--- config.mk ---
export PLATFORM = asap7
export DESIGN_NAME = dcache_req_arb_flat
export DESIGN_NICKNAME = d
export VERILOG_FILES = /design/src/rtl/dcache_req_arb_pkg.sv /design/src/rtl/dcache_req_arb_if.sv /design/src/rtl/dcache_req_arb_starve_cnt.sv /design/src/rtl/dcache_req_arb.sv /design/src/flat_wrapper.sv
export SDC_FILE = /design/constraint.sdc
export NUM_CORES = 1
export LEC_CHECK = 0
export ABC_AREA = 0
export BUFFER_PORTS_ARGS = -buffer_cell BUFx2_ASAP7_75t_R
export CAP_MARGIN = 20
export CELL_PAD_IN_SITES_DETAIL_PLACEMENT = 0
export CELL_PAD_IN_SITES_GLOBAL_PLACEMENT = 1
export CORE_UTILIZATION = 33
export CORNER = TC
export CTS_BUF_LIST = BUFx8_ASAP7_75t_R BUFx16f_ASAP7_75t_R
export DETAILED_ROUTE_END_ITERATION = 10
export GPL_ROUTABILITY_DRIVEN = 0
export PLACE_DENSITY_LB_ADDON = 0.1
export RECOVER_POWER = 50
export SLEW_MARGIN = 40
export SYNTH_ARGS = -nofsm -noshare
export SYNTH_HDL_FRONTEND = slang
export SYNTH_SLANG_ARGS = --single-unit
--- constraint.sdc ---
# times in ps, capacitances in fF
create_clock -name clk -period 360 [get_ports clk]
set_input_delay 36 -clock clk [delete_from_list [all_inputs] [get_ports clk]]
set_output_delay 36 -clock clk [all_outputs]
set_load 0.5 [all_outputs]
--- src/rtl/dcache_req_arb_pkg.sv ---
// Shared types and widths for the dcache request arbiter.
package dcache_req_arb_pkg;

    localparam int unsigned DC_INDEX_W   = 6;
    localparam int unsigned DC_TAG_W     = 20;
    localparam int unsigned DC_OFFSET_W  = 6;
    localparam int unsigned DC_WSTRB_W   = 4;
    localparam int unsigned STARVE_CNT_W = 4;

    typedef enum logic [1:0] {
        ARB_IDLE = 2'd0,
        ARB_ADDR = 2'd1,
        ARB_DATA = 2'd2
    } arb_state_e;

    typedef enum logic {
        ARB_OWN_R0 = 1'b0,
        ARB_OWN_R1 = 1'b1
    } arb_owner_e;

    typedef struct packed {
        logic [1:0]             op;
        logic [DC_INDEX_W-1:0]  index;
        logic [DC_TAG_W-1:0]    tag;
        logic [DC_OFFSET_W-1:0] offset;
        logic [DC_WSTRB_W-1:0]  write_type;
        logic [31:0]            wdata;
    } dc_req_t;

endpackage

--- src/rtl/dcache_req_arb_if.sv ---
// Requester, cache-port and status signals of the dcache request arbiter.
interface dcache_req_arb_if;
    import dcache_req_arb_pkg::*;

    logic                   flush;

    logic                   r0_valid;
    logic [1:0]             r0_op;
    logic [DC_INDEX_W-1:0]  r0_index;
    logic [DC_TAG_W-1:0]    r0_tag;
    logic [DC_OFFSET_W-1:0] r0_offset;
    logic [DC_WSTRB_W-1:0]  r0_write_type;
    logic [31:0]            r0_wdata;
    logic                   r0_addr_ok;
    logic                   r0_data_ok;
    logic [31:0]            r0_rdata;

    logic                   r1_valid;
    logic [1:0]             r1_op;
    logic [DC_INDEX_W-1:0]  r1_index;
    logic [DC_TAG_W-1:0]    r1_tag;
    logic [DC_OFFSET_W-1:0] r1_offset;
    logic [DC_WSTRB_W-1:0]  r1_write_type;
    logic [31:0]            r1_wdata;
    logic                   r1_addr_ok;
    logic                   r1_data_ok;
    logic [31:0]            r1_rdata;

    logic                   valid;
    logic [1:0]             op;
    logic [DC_INDEX_W-1:0]  index;
    logic [DC_TAG_W-1:0]    tag;
    logic [DC_OFFSET_W-1:0] offset;
    logic [DC_WSTRB_W-1:0]  write_type;
    logic [31:0]            w_data_CPU;
    logic                   addr_valid;
    logic                   data_valid;
    logic [31:0]            r_data_CPU;

    logic                   busy;

    modport slave (
        input  flush,
        input  r0_valid, r0_op, r0_index, r0_tag, r0_offset, r0_write_type, r0_wdata,
        output r0_addr_ok, r0_data_ok, r0_rdata,
        input  r1_valid, r1_op, r1_index, r1_tag, r1_offset, r1_write_type, r1_wdata,
        output r1_addr_ok, r1_data_ok, r1_rdata,
        output valid, op, index, tag, offset, write_type, w_data_CPU,
        input  addr_valid, data_valid, r_data_CPU,
        output busy
    );

    modport master (
        output flush,
        output r0_valid, r0_op, r0_index, r0_tag, r0_offset, r0_write_type, r0_wdata,
        input  r0_addr_ok, r0_data_ok, r0_rdata,
        output r1_valid, r1_op, r1_index, r1_tag, r1_offset, r1_write_type, r1_wdata,
        input  r1_addr_ok, r1_data_ok, r1_rdata,
        input  valid, op, index, tag, offset, write_type, w_data_CPU,
        output addr_valid, data_valid, r_data_CPU,
        input  busy
    );

endinterface

--- src/rtl/dcache_req_arb_starve_cnt.sv ---
// Saturating count of requester-0 grants taken while requester 1 was waiting.
module arb_starve_cnt
    import dcache_req_arb_pkg::*;
#(
    parameter int unsigned LIMIT = 4
) (
    input  logic clk,
    input  logic rst,
    input  logic grant0,
    input  logic grant1,
    input  logic r1_pending,
    output logic at_limit
);

    localparam logic [STARVE_CNT_W-1:0] LIM = STARVE_CNT_W'(LIMIT);

    logic [STARVE_CNT_W-1:0] cnt_q, cnt_d;

    always_comb begin
        cnt_d = cnt_q;
        if (grant1) begin
            cnt_d = '0;
        end else if (grant0) begin
            if (!r1_pending)
                cnt_d = '0;
            else if (cnt_q != LIM)
                cnt_d = cnt_q + 1'b1;
        end
    end

    always_ff @(posedge clk or posedge rst) begin
        if (rst) cnt_q <= '0;
        else     cnt_q <= cnt_d;
    end

    assign at_limit = (cnt_q == LIM);

endmodule

--- src/rtl/dcache_req_arb.sv ---
// Two-requester arbiter/sequencer owning the single dcache request port.
module dcache_req_arb
    import dcache_req_arb_pkg::*;
#(
    parameter int unsigned STARVE_LIMIT = 4
) (
    input  logic               clk,
    input  logic               rst,
    dcache_req_arb_if.slave    bus_io
);

    arb_state_e state_q, state_d;
    arb_owner_e owner_q, owner_d;
    dc_req_t    req_q, req_d;

    logic cand0, pick1, grant0, grant1, at_limit;
    logic ack_addr, ack_data;

    arb_starve_cnt #(.LIMIT(STARVE_LIMIT)) u_starve (
        .clk        (clk),
        .rst        (rst),
        .grant0     (grant0),
        .grant1     (grant1),
        .r1_pending (bus_io.r1_valid),
        .at_limit   (at_limit)
    );

    // Requester 1 overrides fixed priority once it has been passed over STARVE_LIMIT times.
    assign cand0 = bus_io.r0_valid & ~bus_io.flush;
    assign pick1 = bus_io.r1_valid & (at_limit | ~cand0);

    always_comb begin
        state_d  = state_q;
        owner_d  = owner_q;
        req_d    = req_q;
        grant0   = 1'b0;
        grant1   = 1'b0;
        ack_addr = 1'b0;
        ack_data = 1'b0;
        unique case (state_q)
            ARB_IDLE: begin
                if (pick1) begin
                    grant1  = 1'b1;
                    owner_d = ARB_OWN_R1;
                    req_d   = '{op: bus_io.r1_op, index: bus_io.r1_index, tag: bus_io.r1_tag,
                                offset: bus_io.r1_offset, write_type: bus_io.r1_write_type,
                                wdata: bus_io.r1_wdata};
                    state_d = ARB_ADDR;
                end else if (cand0) begin
                    grant0  = 1'b1;
                    owner_d = ARB_OWN_R0;
                    req_d   = '{op: bus_io.r0_op, index: bus_io.r0_index, tag: bus_io.r0_tag,
                                offset: bus_io.r0_offset, write_type: bus_io.r0_write_type,
                                wdata: bus_io.r0_wdata};
                    state_d = ARB_ADDR;
                end
            end
            ARB_ADDR: begin
                if (bus_io.addr_valid) begin
                    ack_addr = 1'b1;
                    ack_data = bus_io.data_valid;
                    state_d  = bus_io.data_valid ? ARB_IDLE : ARB_DATA;
                end
            end
            ARB_DATA: begin
                if (bus_io.data_valid) begin
                    ack_data = 1'b1;
                    state_d  = ARB_IDLE;
                end
            end
            default: state_d = ARB_IDLE;
        endcase
    end

    always_ff @(posedge clk or posedge rst) begin
        if (rst) begin
            state_q <= ARB_IDLE;
            owner_q <= ARB_OWN_R0;
            req_q   <= '0;
        end else begin
            state_q <= state_d;
            owner_q <= owner_d;
            req_q   <= req_d;
        end
    end

    assign bus_io.valid      = (state_q == ARB_ADDR);
    assign bus_io.busy       = (state_q != ARB_IDLE);
    assign bus_io.op         = req_q.op;
    assign bus_io.index      = req_q.index;
    assign bus_io.tag        = req_q.tag;
    assign bus_io.offset     = req_q.offset;
    assign bus_io.write_type = req_q.write_type;
    assign bus_io.w_data_CPU = req_q.wdata;

    assign bus_io.r0_addr_ok = ack_addr & (owner_q == ARB_OWN_R0);
    assign bus_io.r1_addr_ok = ack_addr & (owner_q == ARB_OWN_R1);
    assign bus_io.r0_data_ok = ack_data & (owner_q == ARB_OWN_R0);
    assign bus_io.r1_data_ok = ack_data & (owner_q == ARB_OWN_R1);
    assign bus_io.r0_rdata   = bus_io.r0_data_ok ? bus_io.r_data_CPU : '0;
    assign bus_io.r1_rdata   = bus_io.r1_data_ok ? bus_io.r_data_CPU : '0;

endmodule
--- src/flat_wrapper.sv ---
// flat-port wrapper written by rule: the top's interface ports become plain ports
module dcache_req_arb_flat import dcache_req_arb_pkg::*;
#(
    parameter int unsigned STARVE_LIMIT = 4
)
  (clk, rst, bus_io_flush, bus_io_r0_valid, bus_io_r0_op, bus_io_r0_index, bus_io_r0_tag, bus_io_r0_offset, bus_io_r0_write_type, bus_io_r0_wdata, bus_io_r0_addr_ok, bus_io_r0_data_ok, bus_io_r0_rdata, bus_io_r1_valid, bus_io_r1_op, bus_io_r1_index, bus_io_r1_tag, bus_io_r1_offset, bus_io_r1_write_type, bus_io_r1_wdata, bus_io_r1_addr_ok, bus_io_r1_data_ok, bus_io_r1_rdata, bus_io_valid, bus_io_op, bus_io_index, bus_io_tag, bus_io_offset, bus_io_write_type, bus_io_w_data_CPU, bus_io_addr_valid, bus_io_data_valid, bus_io_r_data_CPU, bus_io_busy);
  dcache_req_arb_if bus_io_i ();
  input  logic clk;
  input  logic rst;
  input wire logic [$bits(bus_io_i.flush)-1:0] bus_io_flush;
  input wire logic [$bits(bus_io_i.r0_valid)-1:0] bus_io_r0_valid;
  input wire logic [$bits(bus_io_i.r0_op)-1:0] bus_io_r0_op;
  input wire logic [$bits(bus_io_i.r0_index)-1:0] bus_io_r0_index;
  input wire logic [$bits(bus_io_i.r0_tag)-1:0] bus_io_r0_tag;
  input wire logic [$bits(bus_io_i.r0_offset)-1:0] bus_io_r0_offset;
  input wire logic [$bits(bus_io_i.r0_write_type)-1:0] bus_io_r0_write_type;
  input wire logic [$bits(bus_io_i.r0_wdata)-1:0] bus_io_r0_wdata;
  output wire logic [$bits(bus_io_i.r0_addr_ok)-1:0] bus_io_r0_addr_ok;
  output wire logic [$bits(bus_io_i.r0_data_ok)-1:0] bus_io_r0_data_ok;
  output wire logic [$bits(bus_io_i.r0_rdata)-1:0] bus_io_r0_rdata;
  input wire logic [$bits(bus_io_i.r1_valid)-1:0] bus_io_r1_valid;
  input wire logic [$bits(bus_io_i.r1_op)-1:0] bus_io_r1_op;
  input wire logic [$bits(bus_io_i.r1_index)-1:0] bus_io_r1_index;
  input wire logic [$bits(bus_io_i.r1_tag)-1:0] bus_io_r1_tag;
  input wire logic [$bits(bus_io_i.r1_offset)-1:0] bus_io_r1_offset;
  input wire logic [$bits(bus_io_i.r1_write_type)-1:0] bus_io_r1_write_type;
  input wire logic [$bits(bus_io_i.r1_wdata)-1:0] bus_io_r1_wdata;
  output wire logic [$bits(bus_io_i.r1_addr_ok)-1:0] bus_io_r1_addr_ok;
  output wire logic [$bits(bus_io_i.r1_data_ok)-1:0] bus_io_r1_data_ok;
  output wire logic [$bits(bus_io_i.r1_rdata)-1:0] bus_io_r1_rdata;
  output wire logic [$bits(bus_io_i.valid)-1:0] bus_io_valid;
  output wire logic [$bits(bus_io_i.op)-1:0] bus_io_op;
  output wire logic [$bits(bus_io_i.index)-1:0] bus_io_index;
  output wire logic [$bits(bus_io_i.tag)-1:0] bus_io_tag;
  output wire logic [$bits(bus_io_i.offset)-1:0] bus_io_offset;
  output wire logic [$bits(bus_io_i.write_type)-1:0] bus_io_write_type;
  output wire logic [$bits(bus_io_i.w_data_CPU)-1:0] bus_io_w_data_CPU;
  input wire logic [$bits(bus_io_i.addr_valid)-1:0] bus_io_addr_valid;
  input wire logic [$bits(bus_io_i.data_valid)-1:0] bus_io_data_valid;
  input wire logic [$bits(bus_io_i.r_data_CPU)-1:0] bus_io_r_data_CPU;
  output wire logic [$bits(bus_io_i.busy)-1:0] bus_io_busy;
  assign bus_io_i.flush = bus_io_flush;
  assign bus_io_i.r0_valid = bus_io_r0_valid;
  assign bus_io_i.r0_op = bus_io_r0_op;
  assign bus_io_i.r0_index = bus_io_r0_index;
  assign bus_io_i.r0_tag = bus_io_r0_tag;
  assign bus_io_i.r0_offset = bus_io_r0_offset;
  assign bus_io_i.r0_write_type = bus_io_r0_write_type;
  assign bus_io_i.r0_wdata = bus_io_r0_wdata;
  assign bus_io_r0_addr_ok = bus_io_i.r0_addr_ok;
  assign bus_io_r0_data_ok = bus_io_i.r0_data_ok;
  assign bus_io_r0_rdata = bus_io_i.r0_rdata;
  assign bus_io_i.r1_valid = bus_io_r1_valid;
  assign bus_io_i.r1_op = bus_io_r1_op;
  assign bus_io_i.r1_index = bus_io_r1_index;
  assign bus_io_i.r1_tag = bus_io_r1_tag;
  assign bus_io_i.r1_offset = bus_io_r1_offset;
  assign bus_io_i.r1_write_type = bus_io_r1_write_type;
  assign bus_io_i.r1_wdata = bus_io_r1_wdata;
  assign bus_io_r1_addr_ok = bus_io_i.r1_addr_ok;
  assign bus_io_r1_data_ok = bus_io_i.r1_data_ok;
  assign bus_io_r1_rdata = bus_io_i.r1_rdata;
  assign bus_io_valid = bus_io_i.valid;
  assign bus_io_op = bus_io_i.op;
  assign bus_io_index = bus_io_i.index;
  assign bus_io_tag = bus_io_i.tag;
  assign bus_io_offset = bus_io_i.offset;
  assign bus_io_write_type = bus_io_i.write_type;
  assign bus_io_w_data_CPU = bus_io_i.w_data_CPU;
  assign bus_io_i.addr_valid = bus_io_addr_valid;
  assign bus_io_i.data_valid = bus_io_data_valid;
  assign bus_io_i.r_data_CPU = bus_io_r_data_CPU;
  assign bus_io_busy = bus_io_i.busy;
  dcache_req_arb #(.STARVE_LIMIT(STARVE_LIMIT)) u_core (.clk(clk), .rst(rst), .bus_io(bus_io_i));
endmodule
# Word-level counts from Yosys, hierarchy flattened
# Cells that the tools add are included.
[totals] register_bits=77 input_bits=179 out_inout_bits=140 wordCells=61
[op_classes] add_sub_neg=1 n_eq_ne=8 n_mux=26 bitwise=10 n_reduce_logical=7
[ops] op="two-way mux 70 bit" count=2
[ops] op="two-way mux 32 bit" count=2
[ops] op="two-way mux 4 bit" count=4
[ops] op="two-way mux 1 bit" count=11
[ops] op="two-way mux 2 bit" count=5
[ops] op="AND 1 bit" count=6
[ops] op="!= test 3 x 1 -> 1 bit, second input constant" count=2
[ops] op="case mux 2 bit (3 select lines)" count=1
[ops] op="nonzero test 2 bit" count=3
[ops] op="adder 4 x 1 -> 4 bit, second input constant" count=1
[ops] op="equality test 4 x 3 -> 1 bit, second input constant" count=1
[ops] op="!= test 4 x 3 -> 1 bit, second input constant" count=1
[ops] op="AND reduction 2 bit" count=2
[ops] op="inverter 1 bit" count=3
[ops] op="AND reduction 3 bit" count=1
[ops] op="equality test 2 x 1 -> 1 bit, second input constant" count=1
[ops] op="equality test 2 bit, second input constant" count=1
[ops] op="logical NOT 2 bit" count=1
[ops] op="!= test 2 x 1 -> 1 bit, second input constant" count=1
[ops] op="!= test 2 bit, second input constant" count=1
[ops] op="case mux 1 bit (2 select lines)" count=1
[ops] op="OR 1 bit" count=1

# Longest topological paths before layout
# Gate-level depths: netlist of the first run.
[depth] word_depth=9 depth_mapped=7 mapped_depth_nobuf=5

# Modules after synthesis
# A second synthesis of the first run with hierarchy kept.
[hier_totals] hier_cells=587 area_unflattened_um2=78.280
[by_module_without_submodules] module="dcache_req_arb" n_inst=1 cells_each=559 area_per_inst_um2=74.708 seq_area_each_um2=27.673
[by_module_without_submodules] module="arb_starve_cnt" n_inst=1 cells_each=28 area_per_inst_um2=3.572 seq_area_each_um2=1.516

# Least setup slack after synthesis of the first run
# Ideal clock, no wire load.
[synth_path] path_kind="reg-to-output" start="reg u_core.state_q[0]" end="out bus_io_r0_rdata[0]" t_arrival_ps=236.0 required_time_ps=324.0 setup_slack_ps=88.0 stages_incl_launch_ff=7 n_path_buf=1 path_cell_list="DFFASRHQNx1 -> INVx1 -> AND3x1 -> AO21x1 -> AND3x1 -> BUFx2 -> AND2x2"
[synth_between] elab_chain_len=4 elab_cells_between_ends=5 classes_between="eq/ne (2); mux (2); bitwise (1)"
[synth_rtl] item="start, declared" line="dcache_req_arb.sv:12" source="arb_state_e state_q, state_d;"
[synth_rtl] item="start signal, assigned" line="dcache_req_arb.sv:81" source="state_q <= state_d;"
[synth_rtl] item="equality test 2 bit / equality test 2 x 1 -> 1 bit (equally long branches)" line="dcache_req_arb.sv:40" source="unique case (state_q)"
[synth_rtl] item="case mux 1 bit (2 select lines) (*)" line="dcache_req_arb.sv:40"
[synth_rtl] item="AND 1 bit (*)" line="dcache_req_arb.sv:98" source="assign bus_io.r0_data_ok = ack_data & (owner_q == ARB_OWN_R0);"
[synth_rtl] item="two-way mux 32 bit (*)" line="dcache_req_arb.sv:100" source="assign bus_io.r0_rdata = bus_io.r0_data_ok ? bus_io.r_data_CPU : '0;"
[synth_rtl] item="end, declared" line="flat_wrapper.sv:20" source="output wire logic [$bits(bus_io_i.r0_rdata)-1:0] bus_io_r0_rdata;"
# Mark *: on every way between the ends. The rest lies on a longest branch, timed or not.

# Worst setup path after layout of the first run
[layout_path] start="reg u_core.state_q[0]" end="out bus_io_r0_rdata[28]"
# The elaborated chain is that of the path after synthesis.

==> flow_metrics.env, run 1 <==
export IMPL_vdd_drop_max_uv=3056
export IMPL_synth_cells=511
export IMPL_port_buffer_count=318
export IMPL_ys_ff_latch=77
export IMPL_ys_types=19
export IMPL_first_global_vias=6098
export IMPL_p_per_area_nw_per_um2=12990
export IMPL_fin_ws_ps=10.73
export IMPL_synth_top_area_share_pct=44.61
export IMPL_cts_tree="built"
export IMPL_netlist_area_sq_um=65.44
export IMPL_rows=51
export IMPL_nFillCells=1113
export IMPL_maxSlewHeadroom_pct=-5.316
export IMPL_hold_viol_final=0
export IMPL_startpoint="u_core.state_q[0]"
export IMPL_start_util_pct=33.85
export IMPL_start_kind="flop"
export IMPL_cts_sinks=77
export IMPL_min_path_type="input port to flop"
export IMPL_core_area_sq_um=193.3
export IMPL_area_delta_synth_final_pct=44.99
export IMPL_die_area_sq_um=258.6
export IMPL_drv_cap=0
export IMPL_cts_buffer_depth=2
export IMPL_first_pass_iters=3
export IMPL_cts_htree_levels=3
export IMPL_endpoint_kind="output pin"
export IMPL_run_status="finished, violations left"
export IMPL_synth_xor_area_share_pct=0
export IMPL_path_clk_slew_ps=16
export IMPL_ys_seq_area_share_pct=44.61
export IMPL_synth_compound_area_share_pct=14.59
export IMPL_fmax_mhz=2863
export IMPL_ys_top_cells_by_area="DFFASRHQNx1 45%, OR3x1 19%, OA211x2 13%"
export IMPL_drc=0
export IMPL_worstPathRequired_ps=324
export IMPL_pin_count=319
export IMPL_route_vias_total=6378
export IMPL_synth_fa_ha_area_share_pct=0
export IMPL_post_route_util_pct=49.07
export IMPL_final_period_utilization_pct=97.02
export IMPL_whs_ps=10.91
export IMPL_r2r_start="u_core.u_starve.cnt_q[0]"
export IMPL_place_ws_ps=52.99
export IMPL_fp_dieH_microns=16.08
export IMPL_clock_skew_ps=2.783
export IMPL_leakage_uw=0.07517
export IMPL_syn_avg_cell_area_sq_um=0.1281
export IMPL_yosys_area_share_simple_pct=30.10
export IMPL_worstPathArrival_ps=313
export IMPL_grt_overflow=0
export IMPL_cts_root_buf="BUFx8"
export IMPL_synth_comb_area_leader="simple AND/OR/NAND/NOR gates"
export IMPL_fin_nets=1064
export IMPL_crit_path_max_fanout=33
export IMPL_drtIter0Drc=181
export IMPL_insertion_delay_ps=53
export IMPL_drv_slew=78
export IMPL_die_w_microns=16.08
export IMPL_wirelength_mm=2.014
export IMPL_ant_nets=0
export IMPL_cts_buffers=9
export IMPL_violations="max-slew violations"
export IMPL_period_needed_ps=349.3
export IMPL_worstMarginPinSlew_ps=337.0
export IMPL_yosys_warnings=1
export IMPL_grt_pass1_wl_mm=3.082
export IMPL_wl_per_cell_microns=2.032
export IMPL_grt_usage_pct=9.129
export IMPL_vias_per_cell=6.436
export IMPL_grt_max_degree=84
export IMPL_worstHoldStart="bus_io_data_valid"
export IMPL_dp_hpwl_mm=1.566
export IMPL_drive_gt1_share_pct=55.34
export IMPL_crit_type="flop to output pin"
export IMPL_setup_viol=0
export IMPL_synth_area_leader_cell="DFFASRHQNx1"
export IMPL_diodes=0
Yosys cell counts:
cell type and count:
BUFx4f 1, OR3x1 142, INVx1 83, BUFx2 32, AND4x1 1, BUFx3 10, NAND2x1 3, TIEHIx1 1
NOR2x1 2, DFFASRHQNx1 77, OA211x2 72, AO32x1 1, OAI21x1 3, AND2x2 70, AO21x1 2, AND3x1 3
OR4x1 2, NAND2x2 1, OA21x2 5
layout make-up:
type	count	area, sq um	share of cell area, %
Tap cell	102	2.974	3.135
Tie cell	77	3.368	3.550
Inverter	83	3.630	3.827
Clock buffer	9	1.575	1.660
Clock inverter	6	0.4957	0.5225
Timing Repair Buffer	330	24.39	25.71
Sequential cell	77	29.19	30.77
Multi-Input combinational cell	307	29.25	30.83
routing by layer:
| layer | track usage [%] | up-vias | wire, microns |
|---|---|---|---|
| M5 | 4.283 | 0 | 162 |
| M6 | 0 | 0 | 0 |
| M2 | 19.24 | 3291 | 735 |
| M3 | 16.97 | 525 | 879 |
| M1 | - | 2387 | - |
| M7 | 0 | - | 0 |
| M4 | 4.593 | 175 | 236 |
worst paths after layout:
| check | to | slack (ps) | depth (start not counted) |
|---|---|---|---|
| worst min-delay path | u_core.state_q[1] | 11 | 3 |
| max in group asynchronous | u_core.bus_io.index[1] | 218 | 3 |
| worst max register to register | u_core.bus_io.w_data_CPU[30] | 55 | 5 |
| worst min register to register | u_core.u_starve.cnt_q[2] | 60 | 1 |
| min in group asynchronous | u_core.bus_io.w_data_CPU[2] | 81 | 3 |
| worst max-delay path | bus_io_r0_rdata[28] | 11 | 7 |
layout by cell type (no fill, tap or decap):
| cell | count |
|---|---|
| NAND2x2 | 1 |
| NOR2x1 | 2 |
| BUFx3 | 7 |
| AND4x1 | 1 |
| AO21x1 | 2 |
| OR3x1 | 142 |
| INVx3 | 1 |
| OA21x2 | 5 |
| BUFx8 | 9 |
| BUFx2 | 319 |
| AND3x1 | 3 |
| AO32x1 | 1 |
| DFFASRHQNx1 | 77 |
| INVx6 | 1 |
| INVx4 | 3 |
| OA211x2 | 72 |
| NAND2x1 | 3 |
| BUFx5 | 2 |
| BUFx6f | 2 |
| TIEHIx1 | 77 |
| AND2x2 | 70 |
| OAI21x1 | 3 |
| OR4x1 | 2 |
| INVx1 | 84 |
worst max-delay path, cell delays in order (launching register included):
cell and delay (ps):
DFFASRHQNx1 61, INVx1 24, AND3x1 35, AO21x1 24, AND3x1 26, BUFx5 35
AND2x2 30, BUFx2 17
cell families after synthesis:
kind of cell | count (synthesis)
buffers and inverters | 126
AOI/OAI and AO/OA | 83
DFF | 77
and+or+nand+nor | 224
other | 1
flip-flops by register name, indices dropped and copies added, names as in the netlist:
name	count
u_core.bus_io.write_type	4
u_core.bus_io.w_data_CPU	32
u_core.owner_q	1
u_core.u_starve.cnt_q	4
u_core.bus_io.tag	20
u_core.bus_io.index	6
u_core.bus_io.offset	6
u_core.bus_io.op	2
u_core.state_q	2
stage by stage:
step	instance area, sq um	power, uW	setup TNS [ps]	cells
finish	94.87	1232	0	991
global route	94.87	1282	-0.8890	991
CTS	94.87	1240	0	990
detailed placement	92.74	1052	0	975
global placement	92.74	1050	0	975
floorplan	68.76	831.0	0	587
power breakdown:
part	total, uW	internal (uW)	switching, uW
sequential	479	437	41.7
combinational	565	315	250
clock	188	92.6	95.0
total	1230	845	387
timing repair:
action / in CTS / in global routing
pin swaps: 0 / 0
setup buffers: 0 / 1
hold buffers: 0 / 0
gates resized for setup: 2 / 2
endpoints found under the setup margin: 64 / 64
(Power assumes the default switching activity.)
==> run 2, diff against run 1 <==
--- a/config.mk
+++ b/config.mk
@@ -10,7 +10,7 @@
 export CAP_MARGIN = 20
 export CELL_PAD_IN_SITES_DETAIL_PLACEMENT = 0
 export CELL_PAD_IN_SITES_GLOBAL_PLACEMENT = 1
-export CORE_UTILIZATION = 33
+export CORE_UTILIZATION = 35
 export CORNER = TC
 export CTS_BUF_LIST = BUFx8_ASAP7_75t_R BUFx16f_ASAP7_75t_R
 export DETAILED_ROUTE_END_ITERATION = 10
@@ -20,4 +20,6 @@
 export SLEW_MARGIN = 40
 export SYNTH_ARGS = -nofsm -noshare
 export SYNTH_HDL_FRONTEND = slang
+export SYNTH_HIERARCHICAL = 1
+export SYNTH_MINIMUM_KEEP_SIZE = 0
 export SYNTH_SLANG_ARGS = --single-unit
==> flow_metrics.env, run 2 <==
export IMPL_cts_buffer_depth=2
export IMPL_hold_viol_final=0
export IMPL_rows=55
export IMPL_p_per_area_nw_per_um2=12520
export IMPL_seq_area_sq_um=29.19
export IMPL_insertion_delay_ps=54
export IMPL_netlist_area_sq_um=78.28
export IMPL_grt_overflow=0
export IMPL_rrSetupSlack_ps=-1
export IMPL_first_global_vias=6635
export IMPL_fmax_mhz=2768
export IMPL_drtIter0Drc=131
export IMPL_final_cell_mix="321 x BUFx2, 154 x INVx1, 77 x DFFASRHQNx1, 77 x TIEHIx1, 76 x OA211x2"
export IMPL_m4_wirelength_microns=247
export IMPL_syn_avg_cell_area_sq_um=0.1334
export IMPL_rsz0062_at_grt="no"
export IMPL_drv_cap=0
export IMPL_endpoint_kind="flop"
export IMPL_start_util_pct=35.37
export IMPL_die_w_microns=16.96
export IMPL_diodes=0
export IMPL_violations="negative setup slack"
export IMPL_synth_ff_type="DFFASRHQNx1"
export IMPL_first_pass_iters=4
export IMPL_ys_seq_area_share_pct=37.29
export IMPL_cts_sinks=77
export IMPL_synth_cells=587
export IMPL_fin_ws_ps=-1.255
export IMPL_yosysMostFrequentCell="INVx1"
export IMPL_cpPeakStageDelay_ps=72
export IMPL_worstPathArrival_ps=397
export IMPL_worstPathRequired_ps=396
export IMPL_vias_per_cell=6.221
export IMPL_fin_total_pwr_uw=1355
export IMPL_route_vias_total=6731
export IMPL_post_route_util_pct=48.93
export IMPL_setup_viol=2
export IMPL_r2r_cells=8
export IMPL_wirelength_mm=2.203
export IMPL_area_delta_synth_final_pct=38.33
export IMPL_yosys_warnings=34
export IMPL_synth_area_leader_cell="DFFASRHQNx1"
export IMPL_crit_top_cell="INVx1"
export IMPL_wl_per_cell_microns=2.036
export IMPL_synth_top_area_share_pct=37.29
export IMPL_yosys_top_cells_count="154 x INVx1, 77 x DFFASRHQNx1, 76 x OA211x2, 73 x NAND2x1, 70 x AOI22x1"
export IMPL_largest_register_ffs=32
export IMPL_cts_tree="built"
export IMPL_drv_slew=0
export IMPL_drc=0
export IMPL_port_buffer_count=318
export IMPL_core_area_sq_um=221.3
export IMPL_r2r_start="u_core/u_starve/cnt_q[1]"
export IMPL_grt_pass1_wl_mm=3.324
export IMPL_cts_htree_levels=3
export IMPL_run_status="finished, violations left"
export IMPL_drive_gt1_share_pct=52.37
export IMPL_maxSlewHeadroom_pct=25.61
export IMPL_die_area_sq_um=287.5
export IMPL_final_common_cell="BUFx2"
export IMPL_cts_buffers=9
export IMPL_grt_max_degree=71
export IMPL_multi_input_area_sq_um=37.18
export IMPL_wl_m3_microns=956
export IMPL_crit_chain="INVx1 > OR4x1 > INVx1 > INVx1 > AO31x2 > BUFx24 > OA211x2 > AOI22x1"
export IMPL_m2_length_microns=817
export IMPL_clock_skew_ps=2.885
export IMPL_vdd_drop_max_uv=2932
export IMPL_ys_types=26
export IMPL_grt_usage_pct=9.083
export IMPL_final_period_utilization_pct=100.3
export IMPL_cts_resized=0
export IMPL_ys_ff_latch=77
export IMPL_leakage_uw=0.08932
export IMPL_crit_path_max_fanout=70
export IMPL_crit_type="flop to flop"
export IMPL_cts_root_buf="BUFx8"
export IMPL_nFillCells=1278
export IMPL_ys_top_cells_by_area="DFFASRHQNx1 37%, AOI22x1 13%, OA211x2 11%"
export IMPL_fp_dieH_microns=16.96
export IMPL_worstMarginPinSlew_ps=238.1
export IMPL_slowest_stage="DFFASRHQNx1"
export IMPL_fin_nets=1146
export IMPL_dp_hpwl_mm=1.721
export IMPL_pin_count=319
export IMPL_synthArstFlopShare_pct=100.0
export IMPL_ant_nets=0
export IMPL_path_clk_slew_ps=17
export IMPL_period_needed_ps=361.3
export IMPL_start_kind="flop"
export IMPL_min_path_type="input port to asynchronous set/reset pin"
export IMPL_r2r_end="u_core/bus_io.op[0]"
-- run 2: cell count changes after synthesis, moves of 7 or more --
cell     previous run  this run
AND2x4              0        58
BUFx3              10         2
AND2x2             70        10
NAND2x1             3        73
OR3x1             142         1
INVx1              83       154
BUFx12f             0         7
AOI22x1             0        70
-- run 2: cells by family after synthesis --
group	after synthesis	share of synthesized area, %
buffers and inverters	201	15.27
other	2	0.1118
DFF	77	37.29
AOI/OAI and AO/OA	155	25.85
and+or+nand+nor	152	21.48
-- run 2: worst max path at each step --
stage	depth (start not counted)	slack (ps)	startpoint	endpoint
after floorplan	11	8	u_core/u_starve/cnt_q[0]	u_core/u_starve/cnt_q[2]
after detailed placement	8	45	u_core/u_starve/cnt_q[1]	u_core/bus_io.w_data_CPU[12]
after global routing	8	7	u_core/u_starve/cnt_q[1]	u_core/bus_io.w_data_CPU[11]
after CTS	6	5	u_core/state_q[0]	bus_io_r1_rdata[0]
final	8	-1	u_core/u_starve/cnt_q[1]	u_core/bus_io.op[0]
after global placement	8	46	u_core/u_starve/cnt_q[1]	u_core/bus_io.w_data_CPU[10]
-- run 2: final cells by class --
| cell class | count | area share (%) |
|---|---|---|
| clock buffer | 10 | 1.616 |
| clock inverter | 6 | 0.7136 |
| inverter | 156 | 6.328 |
| multi-input combinational | 307 | 34.33 |
| sequential | 77 | 26.96 |
| tap | 110 | 2.962 |
| tie | 77 | 3.110 |
| timing repair buffer | 339 | 23.98 |
-- run 2: per-stage QoR --
stage / setup WS, ps / hold WS (ps) / cells / area, sq um / TNS, ps
finish: -1.255 / 2.195 / 1082 / 108.3 / -1.375
CTS: 5.115 / 1.907 / 1076 / 107.5 / 0
global route: 7.383 / 0.1472 / 1082 / 108.3 / 0
global placement: 46.40 / 46.45 / 1059 / 104.9 / 0
floorplan: 8.335 / 23.45 / 662 / 81.68 / 0
detailed placement: 44.66 / 46.24 / 1059 / 104.9 / 0
-- run 2: where the power goes --
part | internal (uW) | total [uW] | switching (uW) | leakage (uW)
registers | 442 | 543 | 100 | 0.0142
clock network | 104 | 206 | 103 | 0.00305
logic | 331 | 607 | 276 | 0.0721
-- run 2: worst max-delay path, delay by kind of cell, from the launching register on --
family	cells	cell delay (ps)
DFF	1	72
buffers and inverters	4	76
and+or+nand+nor	1	41
AOI/OAI and AO/OA	3	110
-- run 2: layer usage --
metal | vias up | track usage (%) | share of wire [%]
M1 | 2561 | - | -
M2 | 3464 | 19.92 | 37
M3 | 512 | 16.61 | 43
M4 | 194 | 4.180 | 11
M5 | 0 | 4.316 | 8.2
M6 | 0 | 0 | 0
M7 | - | 0 | 0
-- run 2: repair_timing --
action | CTS | global route
hold buffers | 1 | 0
setup endpoints to repair | 0 | 25
hold endpoints to repair | 4 | 0
setup buffers | 0 | 5
==> run 3, diff against run 2 <==
--- a/config.mk
+++ b/config.mk
@@ -6,17 +6,18 @@
 export NUM_CORES = 1
 export LEC_CHECK = 0
 export ABC_AREA = 0
-export BUFFER_PORTS_ARGS = -buffer_cell BUFx2_ASAP7_75t_R
 export CAP_MARGIN = 20
 export CELL_PAD_IN_SITES_DETAIL_PLACEMENT = 0
 export CELL_PAD_IN_SITES_GLOBAL_PLACEMENT = 1
-export CORE_UTILIZATION = 35
+export CORE_UTILIZATION = 43
 export CORNER = TC
 export CTS_BUF_LIST = BUFx8_ASAP7_75t_R BUFx16f_ASAP7_75t_R
 export DETAILED_ROUTE_END_ITERATION = 10
+export DONT_BUFFER_PORTS = 1
 export GPL_ROUTABILITY_DRIVEN = 0
 export PLACE_DENSITY_LB_ADDON = 0.1
 export RECOVER_POWER = 50
+export REMOVE_ABC_BUFFERS = 1
 export SLEW_MARGIN = 40
 export SYNTH_ARGS = -nofsm -noshare
 export SYNTH_HDL_FRONTEND = slang
==> constraint.sdc (replaced) <==
# times in ps, capacitances in fF
create_clock -name clk -period 325 [get_ports clk]
set_input_delay 32.5 -clock clk [delete_from_list [all_inputs] [get_ports clk]]
set_output_delay 32.5 -clock clk [all_outputs]
set_load 0.5 [all_outputs]
==> flow_metrics.env, run 3 (synthesis gave the netlist of run 2 again) <==
export IMPL_run_status="complete, no violations"
export IMPL_grt_max_degree=89
export IMPL_die_w_microns=15.49
export IMPL_start_kind="flop"
export IMPL_period_needed_ps=315.4
export IMPL_fin_ws_ps=9.589
export IMPL_min_path_type="input port to flop"
export IMPL_maxSlewHeadroom_pct=22.89
export IMPL_final_common_cell="INVx1"
export IMPL_rsz0062_at_grt="no"
export IMPL_hold_viol_final=0
export IMPL_cp_top_family="compound AO/OA/AOI/OAI gates"
export IMPL_cts_sinks=77
export IMPL_drive_gt1_share_pct=38.59
export IMPL_nFillCells=971
export IMPL_area_delta_synth_final_pct=17.68
export IMPL_worstPathRequired_ps=357
export IMPL_tns_ps=0
export IMPL_fmax_mhz=3170
export IMPL_wl_per_cell_microns=2.400
export IMPL_worstMarginPinSlew_ps=246.7
export IMPL_largest_register_ffs=32
export IMPL_drv_slew=0
export IMPL_grt_usage_pct=9.501
export IMPL_vdd_drop_max_uv=4725
export IMPL_cts_htree_levels=3
export IMPL_r2r_cells=8
export IMPL_whs_ps=1.861
export IMPL_cts_buffers=9
export IMPL_dp_hpwl_mm=1.453
export IMPL_holdPathStages=3
export IMPL_slowest_stage="DFFASRHQNx1"
export IMPL_cts_root_buf="BUFx8"
export IMPL_rrSetupSlack_ps=10
export IMPL_crit_type="flop to flop"
export IMPL_cts_tree="built"
export IMPL_crit_path_max_fanout=52
export IMPL_endpoint_kind="flop"
export IMPL_first_global_vias=5591
export IMPL_cpPeakStageDelay_ps=60
export IMPL_insertion_delay_ps=53
export IMPL_leakage_uw=0.07133
export IMPL_clock_skew_ps=2.872
export IMPL_drtIter0Drc=222
export IMPL_worstPathArrival_ps=348
export IMPL_grt_pass1_wl_mm=2.950
export IMPL_place_ws_ps=5.764
export IMPL_pin_count=319
export IMPL_path_clk_slew_ps=18
export IMPL_multi_input_area_sq_um=37.43
export IMPL_first_pass_iters=4
export IMPL_fin_total_pwr_uw=1308
export IMPL_r2r_end="u_core/bus_io.tag[1]"
export IMPL_die_area_sq_um=240.0
export IMPL_ant_nets=0
export IMPL_final_cell_mix="155 x INVx1, 101 x BUFx2, 78 x OA211x2"
export IMPL_wirelength_mm=2.045
export IMPL_grt_overflow=0
export IMPL_port_buffer_count=0
export IMPL_cts_buffer_depth=2
export IMPL_route_vias_total=6076
export IMPL_fp_dieH_microns=15.49
export IMPL_final_period_utilization_pct=97.05
export IMPL_p_per_area_nw_per_um2=14200
export IMPL_rows=49
export IMPL_drv_cap=0
export IMPL_r2r_start="u_core/u_starve/cnt_q[0]"
export IMPL_fin_nets=928
export IMPL_vias_per_cell=7.131
export IMPL_crit_top_cell="INVx1"
export IMPL_seq_area_sq_um=29.19
export IMPL_core_area_sq_um=177.9
export IMPL_path_buf_inv=4
export IMPL_drc=0
export IMPL_diodes=0
export IMPL_crit_chain="INVx1 > OR4x1 > INVx1 > INVx1 > AO31x2 > BUFx12f > OA211x2 > AOI22x1"
export IMPL_setup_viol=0
export IMPL_whs_endpoint="u_core/bus_io.w_data_CPU[4]"
export IMPL_worstHoldStart="bus_io_r0_wdata[4]"
export IMPL_start_util_pct=44.00
==> run 3: cell count changes in the layout (fill, tap and decap cells not counted), sizes merged <==
cell	delta
BUF	-221
INV	+2
OA211	+2
CKINVDC	-1
==> run 3: what timing repair did <==
item,CTS,global route
resized for setup,7,9
hold endpoints to repair,106,12
pin swaps,2,24
setup buffers,0,1
hold buffers,84,15
gates cloned,1,6
setup endpoints to repair,54,102
==> run 3: per-stage QoR <==
step	area, sq um	cells	utilization, %
6_report	92.12	852	51.78
5_1_grt	92.12	852	51.78
4_1_cts	89.93	830	50.55
3_5_place_dp	81.33	729	45.72
3_3_place_gp	81.33	729	45.72
2_1_floorplan	76.46	617	-
==> run 3: layout make-up <==
type	count	area share, %
Tie cell	77	3.656
Tap cell	98	3.102
Clock buffer	9	1.709
Sequential cell	77	31.69
Clock inverter	7	0.5540
Multi-Input combinational cell	309	40.63
Inverter	156	7.439
Timing Repair Buffer	119	11.22
==> run 3: worst max-delay path by stage <==
stage,from,end,slack [ps],cells past startpoint
final,u_core/u_starve/cnt_q[0],u_core/bus_io.tag[1],10,8
after global placement,u_core/u_starve/cnt_q[3],u_core/bus_io.w_data_CPU[10],8,8
after floorplan,u_core/u_starve/cnt_q[0],u_core/u_starve/cnt_q[2],-238,9
after detailed placement,u_core/u_starve/cnt_q[0],u_core/bus_io.tag[10],6,8
after CTS,u_core/state_q[0],bus_io_r0_rdata[26],2,5
after global routing,u_core/u_starve/cnt_q[1],u_core/u_starve/cnt_q[2],2,9
==> run 3: tightest hold or removal path, cell delays in order <==
cell,delay (ps)
BUFx2,16
NAND2x1,12
AOI22x1,11
==> run 3: per-layer routing <==
layer	vias up	wire length [microns]	GRT usage (%)
M1	2131	-	-
M2	3235	733	20.89
M3	515	854	15.66
M4	195	260	5.049
M5	0	197	5.989
M6	0	0	0
M7	-	0	0
==> run 3: report_power, final <==
| part | leakage, uW | internal [uW] | total [uW] | switching [uW] |
|---|---|---|---|---|
| Clock | 0.00269 | 102 | 210 | 108 |
| Combinational | 0.0545 | 235 | 497 | 262 |
| Sequential | 0.0142 | 490 | 601 | 111 |
